### config.mk
export PLATFORM = ihp-sg13g2
export DESIGN_NAME = hash_round_ctrl
export DESIGN_NICKNAME = d
export VERILOG_FILES = /design/src/rtl/hash_pkg.sv /design/src/rtl/hash_round_cnt.sv /design/src/rtl/hash_round_ctrl.sv
export SDC_FILE = /design/constraint.sdc
export NUM_CORES = 1
export LEC_CHECK = 0
export BUFFER_PORTS_ARGS = -buffer_cell sg13g2_buf_2
export CAP_MARGIN = 20
export CELL_PAD_IN_SITES_DETAIL_PLACEMENT = 0
export CELL_PAD_IN_SITES_GLOBAL_PLACEMENT = 2
export CORE_ASPECT_RATIO = 0.8
export CORE_MARGIN = 17
export CORE_UTILIZATION = 39
export DETAILED_ROUTE_END_ITERATION = 10
export PLACE_DENSITY = 0.95
export SLEW_MARGIN = 25
export SYNTH_ARGS = -nofsm -noshare
export SYNTH_HDL_FRONTEND = slang
export SYNTH_SLANG_ARGS = --single-unit
### constraint.sdc
create_clock -name clk -period 3.8 [get_ports clk]
set_input_delay 0.38 -clock clk [delete_from_list [all_inputs] [get_ports clk]]
set_output_delay 0.38 -clock clk [all_outputs]
set_load 0.005 [all_outputs]
### src/rtl/hash_pkg.sv
// Shared types and constants for the iterative hash round controller.
package hash_pkg;

  localparam int unsigned SHA1_ROUNDS   = 80;
  localparam int unsigned SHA256_ROUNDS = 64;
  localparam int unsigned MD5_ROUNDS    = 64;
  localparam int unsigned DEF_T_W       = 8;
  localparam int unsigned DEF_BLK_W     = 16;

  typedef enum logic [2:0] {
    IDLE  = 3'd0,
    LOAD  = 3'd1,
    ROUND = 3'd2,
    FINAL = 3'd3,
    NEXT  = 3'd4,
    DONE  = 3'd5
  } state_t;

endpackage

### src/rtl/hash_round_cnt.sv
// Round index counter: counts while en, wraps to 0 after the terminal value.
module hash_round_cnt
  import hash_pkg::*;
#(
  parameter int unsigned T_W = DEF_T_W
) (
  input  logic           clk,
  input  logic           rst_n,
  input  logic           clr,
  input  logic           en,
  input  logic [T_W-1:0] term,
  output logic [T_W-1:0] cnt,
  output logic           tc
);

  logic [T_W-1:0] r_cnt;

  assign tc  = (r_cnt == term) & en;
  assign cnt = r_cnt;

  always_ff @(posedge clk) begin
    if (!rst_n || clr) begin
      r_cnt <= '0;
    end else if (tc) begin
      r_cnt <= '0;
    end else if (en) begin
      r_cnt <= r_cnt + T_W'(1);
    end
  end

endmodule

### src/rtl/hash_round_ctrl.sv
// Block sequencer for iterative hash cores: LOAD / ROUND x N / FINAL per block.
// Optional macro HASH_ROUND_STALL_EN adds a stall input that freezes ROUND.
module hash_round_ctrl
  import hash_pkg::*;
#(
  parameter int unsigned ROUNDS = SHA1_ROUNDS,
  parameter int unsigned T_W    = DEF_T_W,
  parameter int unsigned BLK_W  = DEF_BLK_W
) (
  input  logic             clk,
  input  logic             rst_n,
`ifdef HASH_ROUND_STALL_EN
  input  logic             stall,
`endif
  input  logic             in_valid,
  input  logic             in_last,
  output logic             in_ready,
  input  logic             clear,
  output logic             load,
  output logic             init,
  output logic             round_en,
  output logic [T_W-1:0]   t,
  output logic             final_add,
  output logic             out_valid,
  input  logic             out_ready,
  output logic [BLK_W-1:0] blk_cnt,
  output logic             busy
);

  state_t           r_state;
  logic             r_first;
  logic             r_last_q;
  logic [BLK_W-1:0] r_blk_cnt;
  logic             r_load;
  logic             r_init;
  logic             r_round_act;
  logic             r_final_add;
  logic             r_out_valid;
  logic             r_in_ready;
  logic             r_busy;
  logic             w_en;
  logic             w_tc;
  logic [T_W-1:0]   w_t;

`ifdef HASH_ROUND_STALL_EN
  assign w_en = r_round_act & ~stall;
`else
  assign w_en = r_round_act;
`endif

  hash_round_cnt #(.T_W(T_W)) u_cnt (
    .clk   (clk),
    .rst_n (rst_n),
    .clr   (clear),
    .en    (w_en),
    .term  (T_W'(ROUNDS - 1)),
    .cnt   (w_t),
    .tc    (w_tc)
  );

  assign in_ready  = r_in_ready;
  assign load      = r_load;
  assign init      = r_init;
  assign round_en  = w_en;
  assign t         = w_t;
  assign final_add = r_final_add;
  assign out_valid = r_out_valid;
  assign blk_cnt   = r_blk_cnt;
  assign busy      = r_busy;

  // Strobes are registered alongside the state they belong to.
  always_ff @(posedge clk) begin
    if (!rst_n) begin
      r_state     <= IDLE;
      r_first     <= 1'b1;
      r_last_q    <= 1'b0;
      r_blk_cnt   <= '0;
      r_load      <= 1'b0;
      r_init      <= 1'b0;
      r_round_act <= 1'b0;
      r_final_add <= 1'b0;
      r_out_valid <= 1'b0;
      r_in_ready  <= 1'b1;
      r_busy      <= 1'b0;
    end else begin
      r_load      <= 1'b0;
      r_init      <= 1'b0;
      r_final_add <= 1'b0;
      if (clear) begin
        r_state     <= IDLE;
        r_first     <= 1'b1;
        r_blk_cnt   <= '0;
        r_round_act <= 1'b0;
        r_out_valid <= 1'b0;
        r_in_ready  <= 1'b1;
        r_busy      <= 1'b0;
      end else begin
        case (r_state)
          IDLE, NEXT: begin
            if (in_valid) begin
              r_last_q   <= in_last;
              r_state    <= LOAD;
              r_load     <= 1'b1;
              r_init     <= r_first;
              r_in_ready <= 1'b0;
              r_busy     <= 1'b1;
            end
          end
          LOAD: begin
            r_first     <= 1'b0;
            r_state     <= ROUND;
            r_round_act <= 1'b1;
          end
          ROUND: begin
            if (w_tc) begin
              r_state     <= FINAL;
              r_round_act <= 1'b0;
              r_final_add <= 1'b1;
            end
          end
          FINAL: begin
            if (r_blk_cnt != '1) begin
              r_blk_cnt <= r_blk_cnt + BLK_W'(1);
            end
            if (r_last_q) begin
              r_state     <= DONE;
              r_out_valid <= 1'b1;
            end else begin
              r_state    <= NEXT;
              r_in_ready <= 1'b1;
            end
          end
          DONE: begin
            if (out_ready) begin
              r_state     <= IDLE;
              r_first     <= 1'b1;
              r_blk_cnt   <= '0;
              r_out_valid <= 1'b0;
              r_in_ready  <= 1'b1;
              r_busy      <= 1'b0;
            end
          end
          default: r_state <= IDLE;
        endcase
      end
    end
  end

endmodule
; ---- Yosys cells after proc, flatten, opt, wreduce, memory -nomap -nowiden
; Cells that the tools add are included.
[classes]
mux = 22
n_addsub = 2
reduce_logical = 22
bitwise = 6
n_eq_ne = 13
[ops]
columns = op, n
row1 = $mux 16, 2
row2 = $pmux 16 s2, 1
row3 = $add 16x1->16 const B, 1
row4 = $ne 16x16->1 const B, 1
row5 = $pmux 3 s5, 1
row6 = $reduce_and 3->1, 5
row7 = $mux 1, 10
row8 = $ne 2x2->1 const B, 5
row9 = $mux 3, 3
row10 = $add 8x1->8 const B, 1
row11 = $eq 8x7->1 const B, 1
row12 = $pmux 1 s2, 4
row13 = $reduce_bool 2->1, 4
row14 = $eq 3x2->1 const B, 2
row15 = $eq 3x3->1 const B, 2
row16 = $reduce_or 2->1, 3
row17 = $reduce_or 3->1, 2
row18 = $not 1->1, 5
row19 = $reduce_and 2->1, 2
row20 = $reduce_and 4->1, 1
row21 = $reduce_or 4->1, 1
row22 = $eq 3x1->1 const B, 1
row23 = $logic_not 3->1, 1
row24 = $pmux 1 s3, 1
row25 = 5 further kinds, 5
[word_totals]
ff_bits = 36
in_bits = 6
output_inout_bits = 31
wordCells = 77

; ---- Logic depth before layout (Yosys ltp)
; Gate-level depths: netlist (run 1).
[depth]
word_depth = 4
ltp_mapped = 6
mapped_depth_nobuf = 5

; ---- Cells and area by module
; Synthesis (run 1) repeated with hierarchy kept, for this count alone.
[hier_totals]
cells_unflattened = 217
area_unflattened_um2 = 3605.1
[modules_own_cells]
columns = module, area_each_um2, n_inst, cells_each, seq_area_each_um2
row1 = hash_round_ctrl, 2745.1, 1, 170, 1371.7
row2 = hash_round_cnt, 860.0, 1, 47, 391.9

; ---- Worst setup path before layout (run 1)
; OpenSTA, ideal clock, no wires.
[synth_timing]
path_kind = reg-to-reg
startpoint = register r_blk_cnt[4] (netlist: blk_cnt[4])
endpoint = register r_blk_cnt[2] (netlist: blk_cnt[2])
t_required_ns = 3.662
period_less_slack_ns = 1.256
slack_ns = 2.544
arrival_ns = 1.118
path_buffers = 1
stages_incl_launch_ff = 7
setup_ns = 0.138
path_cell_list = dfrbpq_1 > nand4_1 > or4_1 > and2_1 > buf_4 > a21o_1 > a221oi_1
[synth_between]
elab_chain_len = 3
[synth_lines]
columns = element, line_no
row1 = "start, declared", hash_round_ctrl.sv:33  ; logic [BLK_W-1:0] r_blk_cnt;
row2 = "start signal, assigned", hash_round_ctrl.sv:123  ; r_blk_cnt <= r_blk_cnt + BLK_W'(1);
row3 = $ne 16x16->1, hash_round_ctrl.sv:122  ; if (r_blk_cnt != '1) begin
row4 = $ne 2x2->1 (no line), n/a
row5 = $reduce_and 3->1 (no line), n/a
; Every way passes these cells.
; A chain may end at the register's enable or synchronous reset.

; ---- Final worst setup path (run 1)
; Ends and elaborated chain as after synthesis.

==> impl_metrics.json, run 1 <==
{
  "ir_drop_v": 0.00124,
  "cts_made_buffers": 9,
  "routedLengthmetal2_um": 3130,
  "rsz0062_at_grt": "false",
  "syn2layout_area_growth_pct": 20.6,
  "wl_metal4_um": 131,
  "finalNonFillerCells": 292,
  "avgSynthCellArea_um2": 16.3,
  "nFillCells": 507,
  "synth_top_area_cell": "dfrbpq_1",
  "ys_warn_count": 1,
  "final_nets": 296,
  "drt_iter0_drc": 78,
  "cp_top_family": "simple AND/OR/NAND/NOR gates",
  "nWellTaps": 0,
  "coreArea_um2": 8270,
  "synth_area_leaders": "dfrbpq_1, a21oi_1, nor2_1",
  "r2r-end": "blk_cnt[2]",
  "h-tree-depth": 3,
  "cts_tree": "done",
  "status": "completed",
  "slowest_delay_ns": 0.33,
  "crit_cells": 5,
  "via_per_inst": 5.49,
  "dieWidth_um": 138,
  "final_util_pct": 49.7,
  "grt_usage_pct": 5.55,
  "finalClockSkew_ns": 0.00503,
  "pin_count": 37,
  "ys_ff_latch": 36,
  "initial_core_util_pct": 41.2,
  "postRouteWirelength_um": 6310,
  "fp.dieH_um": 118,
  "crit_end": "blk_cnt[2]",
  "path_class": "flop to flop",
  "cts.sinks": 36,
  "vias": 1602,
  "hp-start": "r_first",
  "fin_crit_ns": 1.47,
  "syn_inst": 209,
  "hold_viol": 0,
  "worst_pin_slew_ns": 0.446,
  "holdWs_ns": 0.284,
  "fin_ws_ns": 2.33,
  "firstDrtPassIters": 4,
  "slew_viol_final": 0,
  "critPathLaunch": "blk_cnt[4]",
  "pre_cts_ws_ns": 2.39,
  "ff2ff_setup_slack_ns": 2.33,
  "drive_gt1_share_pct": 16.8,
  "grt_pass1_vias": 1605,
  "clk_latency_ns": 0.23,
  "clk_pin_slew_ns": 0.04,
  "synth.distinct_cells": 31,
  "cp.arrival_ns": 1.56,
  "final_antenna_net_count": 0,
  "dp_hpwl_um": 4890,
  "crit_chain": "nand4_1, or4_1, and2_1, a21o_1, a221oi_1",
  "wl_per_cell_um": 21.6,
  "gp_congestion": 0.505,
  "antenna_found_initial": 0,
  "grt_max_degree": 9,
  "post_cts_resized": 0,
  "r2r_cells": 5,
  "tns_ns": 0,
  "core.rowCount": 21,
  "max-cap-violations": 0,
  "leakage_nw": 270,
  "setup_viol": 0,
  "fmax_ghz": 0.678,
  "dpl.cell_count": 279,
  "end_kind": "flop",
  "grt-ovfl-total": 0,
  "min_period_over_period_pct": 38.8,
  "startpoint_type": "flop",
  "syn_area_um2": 3400,
  "cts_setup_buffers": 0,
  "cp_max_fo": 7,
  "grt_pass1_wl_um": 9870,
  "cpMaxStageDelayCell": "or4_1",
  "dieArea_um2": 16300,
  "numPortBuffers": 36,
  "drv_fanout": 0,
  "hold_buffers": 0,
  "antenna_cells": 0,
  "dr_wl_metal3_um": 3050,
  "cts_root_buf": "buf_4",
  "hp-class": "flop to flop",
  "powerDensity_nw_per_um2": 174,
  "ys_seq_area_share_pct": 51.8,
  "maxSlewHeadroom_pct": 82.2,
  "crit_buf_inv": 0,
  "critPathRequiredTime_ns": 3.89,
  "synth_top_area_share_pct": 51.8,
  "cts_buffer_depth": 2,
  "drcViolationCount": 0,
  "r2r_start": "blk_cnt[4]"
}
layer usage:
layer / vias up / GRT usage [%] / share of wire, %
Metal1: 894 / - / -
Metal2: 678 / 12.6 / 50
Metal3: 28 / 9.87 / 48
Metal4: 2 / 0.0576 / 2.1
Metal5: - / 0 / 0.032
cells in the mapped netlist:
library cell,count
a221oi_1,5
nor2_1,23
nor2_2,1
inv_1,13
and2_1,8
nor2b_1,9
nand2_1,13
dfrbpq_1,36
or2_2,1
buf_8,1
tiehi,1
nand3b_1,3
a21oi_1,24
a21oi_2,2
buf_4,1
or3_1,2
nor3_1,10
xor2_1,4
o21ai_1,12
nand3_1,5
nor4_1,1
a21o_1,4
nand2b_1,4
a22oi_1,3
mux2_1,1
and4_1,1
and3_1,1
buf_1,4
or4_1,2
nand4_1,10
xnor2_1,4
report_power, final:
group          switching [mW]  internal [mW]
Sequential            0.00191          0.513
Clock                  0.0892         0.0898
Combinational          0.0139        0.00663
Total                   0.105          0.610
layout by cell type (no fill, tap or decap):
master and instances:
or3_1 2, a21oi_1 24, nand2_1 13, and3_1 1
nand3b_1 3, nand4_1 10, a221oi_1 5, buf_4 9
mux2_1 1, or4_1 2, or2_2 1, nor3_1 10
dfrbpq_1 36, buf_2 36, xnor2_1 4, nand2b_1 4
and4_1 1, nor4_1 1, nor2_2 1, a21oi_2 2
tiehi 36, nand3_1 5, xor2_1 4, a22oi_1 3
and2_1 8, nor2b_1 9, nor2_1 23, inv_1 17
buf_1 5, o21ai_1 12, a21o_1 4
through the flow:
stage | instance area, um^2 | power (mW)
after floorplan | 3660 | 0.533
after global placement | 3950 | 0.542
after detailed placement | 3950 | 0.542
after CTS | 4110 | 0.721
after global routing | 4110 | 0.741
final | 4110 | 0.715
state kept, by name, indices dropped and copies added, names as in the netlist:
signal     cells
load           1
u_cnt.cnt      8
r_last_q       1
in_ready       1
blk_cnt       16
round_en       1
r_state        3
r_first        1
final_add      1
init           1
busy           1
out_valid      1
worst min-delay path by stage:
stage | endpoint | slack (ns) | cells past startpoint
finish | init | 0.28 | 1
global route | r_last_q | 0.28 | 2
CTS | init | 0.29 | 1
detailed placement | init | 0.27 | 1
global placement | init | 0.27 | 1
floorplan | init | 0.25 | 1
cell families (layout without fill, tap and decap cells):
| logic type | Yosys count | in the layout | share of synthesized area, % |
|---|---|---|---|
| compound gates | 50 | 50 | 15.0 |
| xor+xnor | 8 | 8 | 3.41 |
| simple gates | 94 | 94 | 24.9 |
| mux | 1 | 1 | 0.533 |
| buf+inv | 19 | 67 | 4.05 |
| other cells | 1 | 36 | 0.213 |
| flops | 36 | 36 | 51.8 |
cell type report:
type / instances / area, um^2 / area share, %
clock inverters: 4 / 21.8 / 0.530
inverters: 13 / 70.8 / 1.72
clock buffers: 9 / 131 / 3.18
multi-input cells: 153 / 1500 / 36.4
repair buffers: 41 / 363 / 8.84
tie cells: 36 / 261 / 6.36
flip-flops and latches: 36 / 1760 / 43.0
Note: power is estimated with default switching activity, not from simulation.
==> run 2: changes to the inputs <==
--- a/config.mk
+++ b/config.mk
@@ -11,9 +11,9 @@
 export CELL_PAD_IN_SITES_GLOBAL_PLACEMENT = 2
 export CORE_ASPECT_RATIO = 0.8
 export CORE_MARGIN = 17
-export CORE_UTILIZATION = 39
+export CORE_UTILIZATION = 36
 export DETAILED_ROUTE_END_ITERATION = 10
-export PLACE_DENSITY = 0.95
+export PLACE_DENSITY = 0.91
 export SLEW_MARGIN = 25
 export SYNTH_ARGS = -nofsm -noshare
 export SYNTH_HDL_FRONTEND = slang
==> constraint.sdc (replaced) <==
create_clock -name clk -period 1.4 [get_ports clk]
set_input_delay 0.14 -clock clk [delete_from_list [all_inputs] [get_ports clk]]
set_output_delay 0.14 -clock clk [all_outputs]
set_load 0.005 [all_outputs]
==> impl_metrics.json, run 2 (synthesized netlist as in run 1, its figures left out) <==
{
  "grt-ovfl-total": 0,
  "cts_tree": "done",
  "routedLengthmetal2_um": 3340,
  "pwr-share-comb_pct": 3.1,
  "grt_pass1_vias": 1777,
  "initial_core_util_pct": 37.9,
  "p_switching_mw": 0.303,
  "startpoint_type": "flop",
  "cts_made_buffers": 9,
  "setup_viol": 0,
  "p_int_mw": 1.66,
  "power_frac_seq_pct": 71.3,
  "cts.sinks": 36,
  "slowest_delay_ns": 0.30,
  "h-tree-depth": 3,
  "fin_crit_ns": 1.28,
  "min_period_over_period_pct": 91.1,
  "wl_metal4_um": 55,
  "layout_commonest_cell": "buf_2",
  "cp_top_family": "simple AND/OR/NAND/NOR gates",
  "clk_pin_slew_ns": 0.05,
  "clockPowerShare_pct": 25.6,
  "cts_root_buf": "buf_4",
  "coreArea_um2": 8980,
  "clk_latency_ns": 0.24,
  "cpMaxStageDelayCell": "or4_1",
  "cp.arrival_ns": 1.37,
  "hp-class": "primary input to flop",
  "grt_max_degree": 9,
  "dieArea_um2": 17300,
  "via_per_inst": 5.43,
  "cp_max_fo": 7,
  "wl_per_cell_um": 21.9,
  "path_class": "flop to flop",
  "gp_congestion": 0.481,
  "antenna_cells": 0,
  "critPathRequiredTime_ns": 1.50,
  "leakage_nw": 306,
  "antenna_found_initial": 0,
  "tns_ns": 0,
  "finalClockSkew_ns": 0.00776,
  "rsz0062_at_grt": "false",
  "drt_iter0_drc": 93,
  "syn2layout_area_growth_pct": 24.3,
  "most-common-layout-cells": "buf_2, dfrbpq_1, tiehi",
  "crit_chain": "nand4_1, or4_1, and2_1, a21o_1, a221oi_1",
  "drcViolationCount": 0,
  "final_antenna_net_count": 0,
  "status": "completed",
  "max-cap-violations": 0,
  "largest_reg_flops": 16,
  "powerDensity_nw_per_um2": 463,
  "dieWidth_um": 143,
  "netSwitchingFraction_pct": 15.5,
  "firstDrtPassIters": 4,
  "numPortBuffers": 36,
  "fp.dieH_um": 121,
  "dp_hpwl_um": 5240,
  "pin_count": 37,
  "ir_drop_v": 0.00477,
  "maxSlewHeadroom_pct": 89.0,
  "nWellTaps": 0,
  "grt_pass1_wl_um": 10900,
  "slew_viol_final": 0,
  "grt_usage_pct": 5.76,
  "worst_pin_slew_ns": 0.275,
  "core.rowCount": 22,
  "fmax_ghz": 0.784,
  "end_kind": "flop",
  "final_nets": 311,
  "total_power_mw": 1.96,
  "hold_buffers": 0,
  "crit_buf_inv": 0,
  "cts_buffer_depth": 2,
  "drv_fanout": 0,
  "dr_wl_metal3_um": 3320,
  "final_util_pct": 47.1,
  "postRouteWirelength_um": 6710,
  "nFillCells": 567,
  "vias": 1667,
  "drive_gt1_share_pct": 16.9,
  "hold_viol": 0
}
## run 2: changes by cell type in the layout (fill, tap and decap cells not counted)
cell / previous run / this run
buf_1: 5 / 19
and2_1: 8 / 7
and2_2: 0 / 1
buf_2: 36 / 37
nor4_1: 1 / 0
nor4_2: 0 / 1
## run 2: final cells by class
type	instances	area, um^2	share of cell area [%]
clock inverter	4	21.8	0.515
sequential	36	1760	41.7
multi-input combinational	153	1510	35.6
clock buffer	9	131	3.09
timing repair buffer	56	474	11.2
tie	36	261	6.18
inverter	13	70.8	1.67
## run 2: what timing repair did
item | in CTS | in global routing
gates resized for setup | 0 | 2
setup buffers | 0 | 0
setup endpoints to repair | 0 | 3
## run 2: routing by layer
layer | share of wire [%] | global-route usage (%)
Metal2 | 50 | 12.8
Metal3 | 49 | 10.5
Metal4 | 0.82 | 0
Metal5 | 0 | 0
## run 2: path summary, 6_finish.rpt
kind / startpoint / end / slack [ns] / cells after the start
worst min-delay path: rst_n / r_last_q / 0.06 / 2
worst max-delay path: blk_cnt[9] / blk_cnt[2] / 0.12 / 5
worst max register to register: blk_cnt[9] / blk_cnt[2] / 0.12 / 5
worst min register to register: r_first / init / 0.28 / 1
## run 2: power groups by stage
stage / clock (mW) / sequential, mW / combinational (mW)
2_1_floorplan: 0 / 1.41 / 0.0338
3_3_place_gp: 0 / 1.41 / 0.0598
3_5_place_dp: 0 / 1.41 / 0.0599
4_1_cts: 0.521 / 1.40 / 0.0599
5_1_grt: 0.563 / 1.40 / 0.0699
6_report: 0.502 / 1.40 / 0.0605
## run 2: per-stage QoR
step | hold WS, ns | instance area [um^2] | setup WS [ns] | std cells
after floorplan | 0.227 | 3660 | 0.144 | 244
after global placement | 0.267 | 4060 | 0.0909 | 294
after detailed placement | 0.269 | 4060 | 0.0574 | 294
after CTS | 0.0527 | 4220 | 0.0390 | 307
after global routing | 0.0449 | 4230 | 0.00909 | 307
final | 0.0649 | 4230 | 0.124 | 307
==> run 3: changes to the inputs <==
--- a/config.mk
+++ b/config.mk
@@ -11,9 +11,9 @@
 export CELL_PAD_IN_SITES_GLOBAL_PLACEMENT = 2
 export CORE_ASPECT_RATIO = 0.8
 export CORE_MARGIN = 17
-export CORE_UTILIZATION = 36
+export CORE_UTILIZATION = 33
 export DETAILED_ROUTE_END_ITERATION = 10
-export PLACE_DENSITY = 0.91
+export PLACE_DENSITY = 0.88
 export SLEW_MARGIN = 25
 export SYNTH_ARGS = -nofsm -noshare
 export SYNTH_HDL_FRONTEND = slang
==> constraint.sdc (replaced) <==
create_clock -name clk -period 1 [get_ports clk]
set_input_delay 0.1 -clock clk [delete_from_list [all_inputs] [get_ports clk]]
set_output_delay 0.1 -clock clk [all_outputs]
set_load 0.005 [all_outputs]
==> impl_metrics.json, run 3 (synthesized netlist as in run 1, its figures left out) <==
{
  "dieWidth_um": 148,
  "grt_usage_pct": 5.85,
  "drv_fanout": 0,
  "drcViolationCount": 0,
  "grt_max_degree": 9,
  "cts_root_buf": "buf_4",
  "cp.arrival_ns": 1.29,
  "powerDensity_nw_per_um2": 563,
  "fp.dieH_um": 125,
  "leakage_nw": 317,
  "grt-ovfl-total": 0,
  "slew_viol_final": 0,
  "dp_hpwl_um": 5860,
  "vias": 1893,
  "final_util_pct": 50.7,
  "pre_cts_ws_ns": -0.196,
  "final_nets": 376,
  "antenna_found_initial": 0,
  "finalNonFillerCells": 375,
  "fin_crit_ns": 1.19,
  "core.rowCount": 23,
  "setup_viol": 20,
  "hold_viol": 0,
  "most-common-layout-cells": "buf_1, buf_2, tiehi",
  "hold_buffers": 0,
  "ir_drop_v": 0.0120,
  "total_power_mw": 2.80,
  "netSwitchingFraction_pct": 15.4,
  "layout_commonest_cell": "buf_1",
  "critPathLaunch": "blk_cnt[10]",
  "worst_pin_slew_ns": 0.198,
  "routedLengthmetal2_um": 4020,
  "firstDrtPassIters": 4,
  "holdWs_ns": 0.0347,
  "dr_wl_metal3_um": 3500,
  "place_area_um2": 4520,
  "wl_metal4_um": 73,
  "cts.sinks": 36,
  "grt_pass1_vias": 1998,
  "antenna_cells": 0,
  "final_antenna_net_count": 0,
  "path_class": "flop to flop",
  "final_area_um2": 4980,
  "clk_latency_ns": 0.23,
  "multi_input_area_um2": 1640,
  "via_per_inst": 5.05,
  "max-cap-violations": 0,
  "end_kind": "flop",
  "regArea_um2": 1780,
  "power_frac_seq_pct": 69.8,
  "cp_max_fo": 3,
  "startpoint_type": "flop",
  "min_delay_path_depth": 2,
  "cts_buffer_depth": 2,
  "min_period_over_period_pct": 119,
  "dieArea_um2": 18400,
  "r2r_start": "blk_cnt[10]",
  "grt_pass1_wl_um": 12000,
  "status": "complete, but fails checks",
  "clockPowerShare_pct": 26.4,
  "cts_made_buffers": 9,
  "wl_per_cell_um": 20.3,
  "r2r_cells": 6,
  "p_int_mw": 2.37,
  "violations": "negative setup slack",
  "gp_congestion": 0.472,
  "numPortBuffers": 36,
  "largest_reg_flops": 16,
  "dpl.cell_count": 349,
  "coreArea_um2": 9810,
  "nWellTaps": 0,
  "hp-class": "primary input to flop",
  "pwr-share-comb_pct": 3.7,
  "clk_pin_slew_ns": 0.05,
  "cts_tree": "done",
  "hp-start": "rst_n",
  "drt_iter0_drc": 70,
  "finalClockSkew_ns": 0.00937,
  "critPathRequiredTime_ns": 1.10,
  "initial_core_util_pct": 34.7,
  "tns_ns": -2.49,
  "rsz0062_at_grt": "true",
  "pin_count": 37,
  "syn2layout_area_growth_pct": 46.2,
  "drive_gt1_share_pct": 28.5,
  "h-tree-depth": 3,
  "postRouteWirelength_um": 7600,
  "fin_ws_ns": -0.188,
  "fmax_ghz": 0.842,
  "maxSlewHeadroom_pct": 92.1,
  "nFillCells": 614,
  "p_switching_mw": 0.432
}
[run 3: power by group through the flow]
stage / registers [mW] / logic, mW / clock network [mW]
floorplan: 1.98 / 0.0474 / 0
global placement: 1.98 / 0.0937 / 0
detailed placement: 1.98 / 0.0933 / 0
CTS: 1.96 / 0.100 / 0.761
global route: 1.95 / 0.119 / 0.831
finish: 1.96 / 0.105 / 0.739
[run 3: worst paths after layout]
| check | endpoint | slack [ns] |
|---|---|---|
| worst max-delay path | blk_cnt[2] | -0.19 |
| worst min-delay path | r_last_q | 0.03 |
| worst max register to register | blk_cnt[2] | -0.19 |
| worst min register to register | init | 0.29 |
[run 3: timing repair]
item | in CTS | in global routing
endpoints found under the setup margin | 21 | 29
setup buffers | 6 | 4
pin swaps | 16 | 20
gates resized for setup | 12 | 26
[run 3: metal layers]
metal | part of all wire (%) | GRT usage, % | vias to the layer above
Metal5 | 0 | 0 | -
Metal4 | 0.96 | 0 | 0
Metal3 | 46 | 10.2 | 20
Metal2 | 53 | 13.6 | 822
Metal1 | - | - | 1051
[run 3: final cells by class]
type / instances / area share, %
clock inverter: 4 / 0.438
tie: 36 / 5.25
multi-input combinational: 153 / 33.0
timing repair buffer: 121 / 21.1
clock buffer: 12 / 3.06
sequential: 36 / 35.8
inverter: 13 / 1.42
[run 3: critical path: stages (launching register included)]
cell and delay (ns):
dfrbpq_1 0.19, nand4_1 0.17, or4_1 0.27, and2_2 0.13
buf_1 0.07, a21o_1 0.11, a221oi_1 0.11
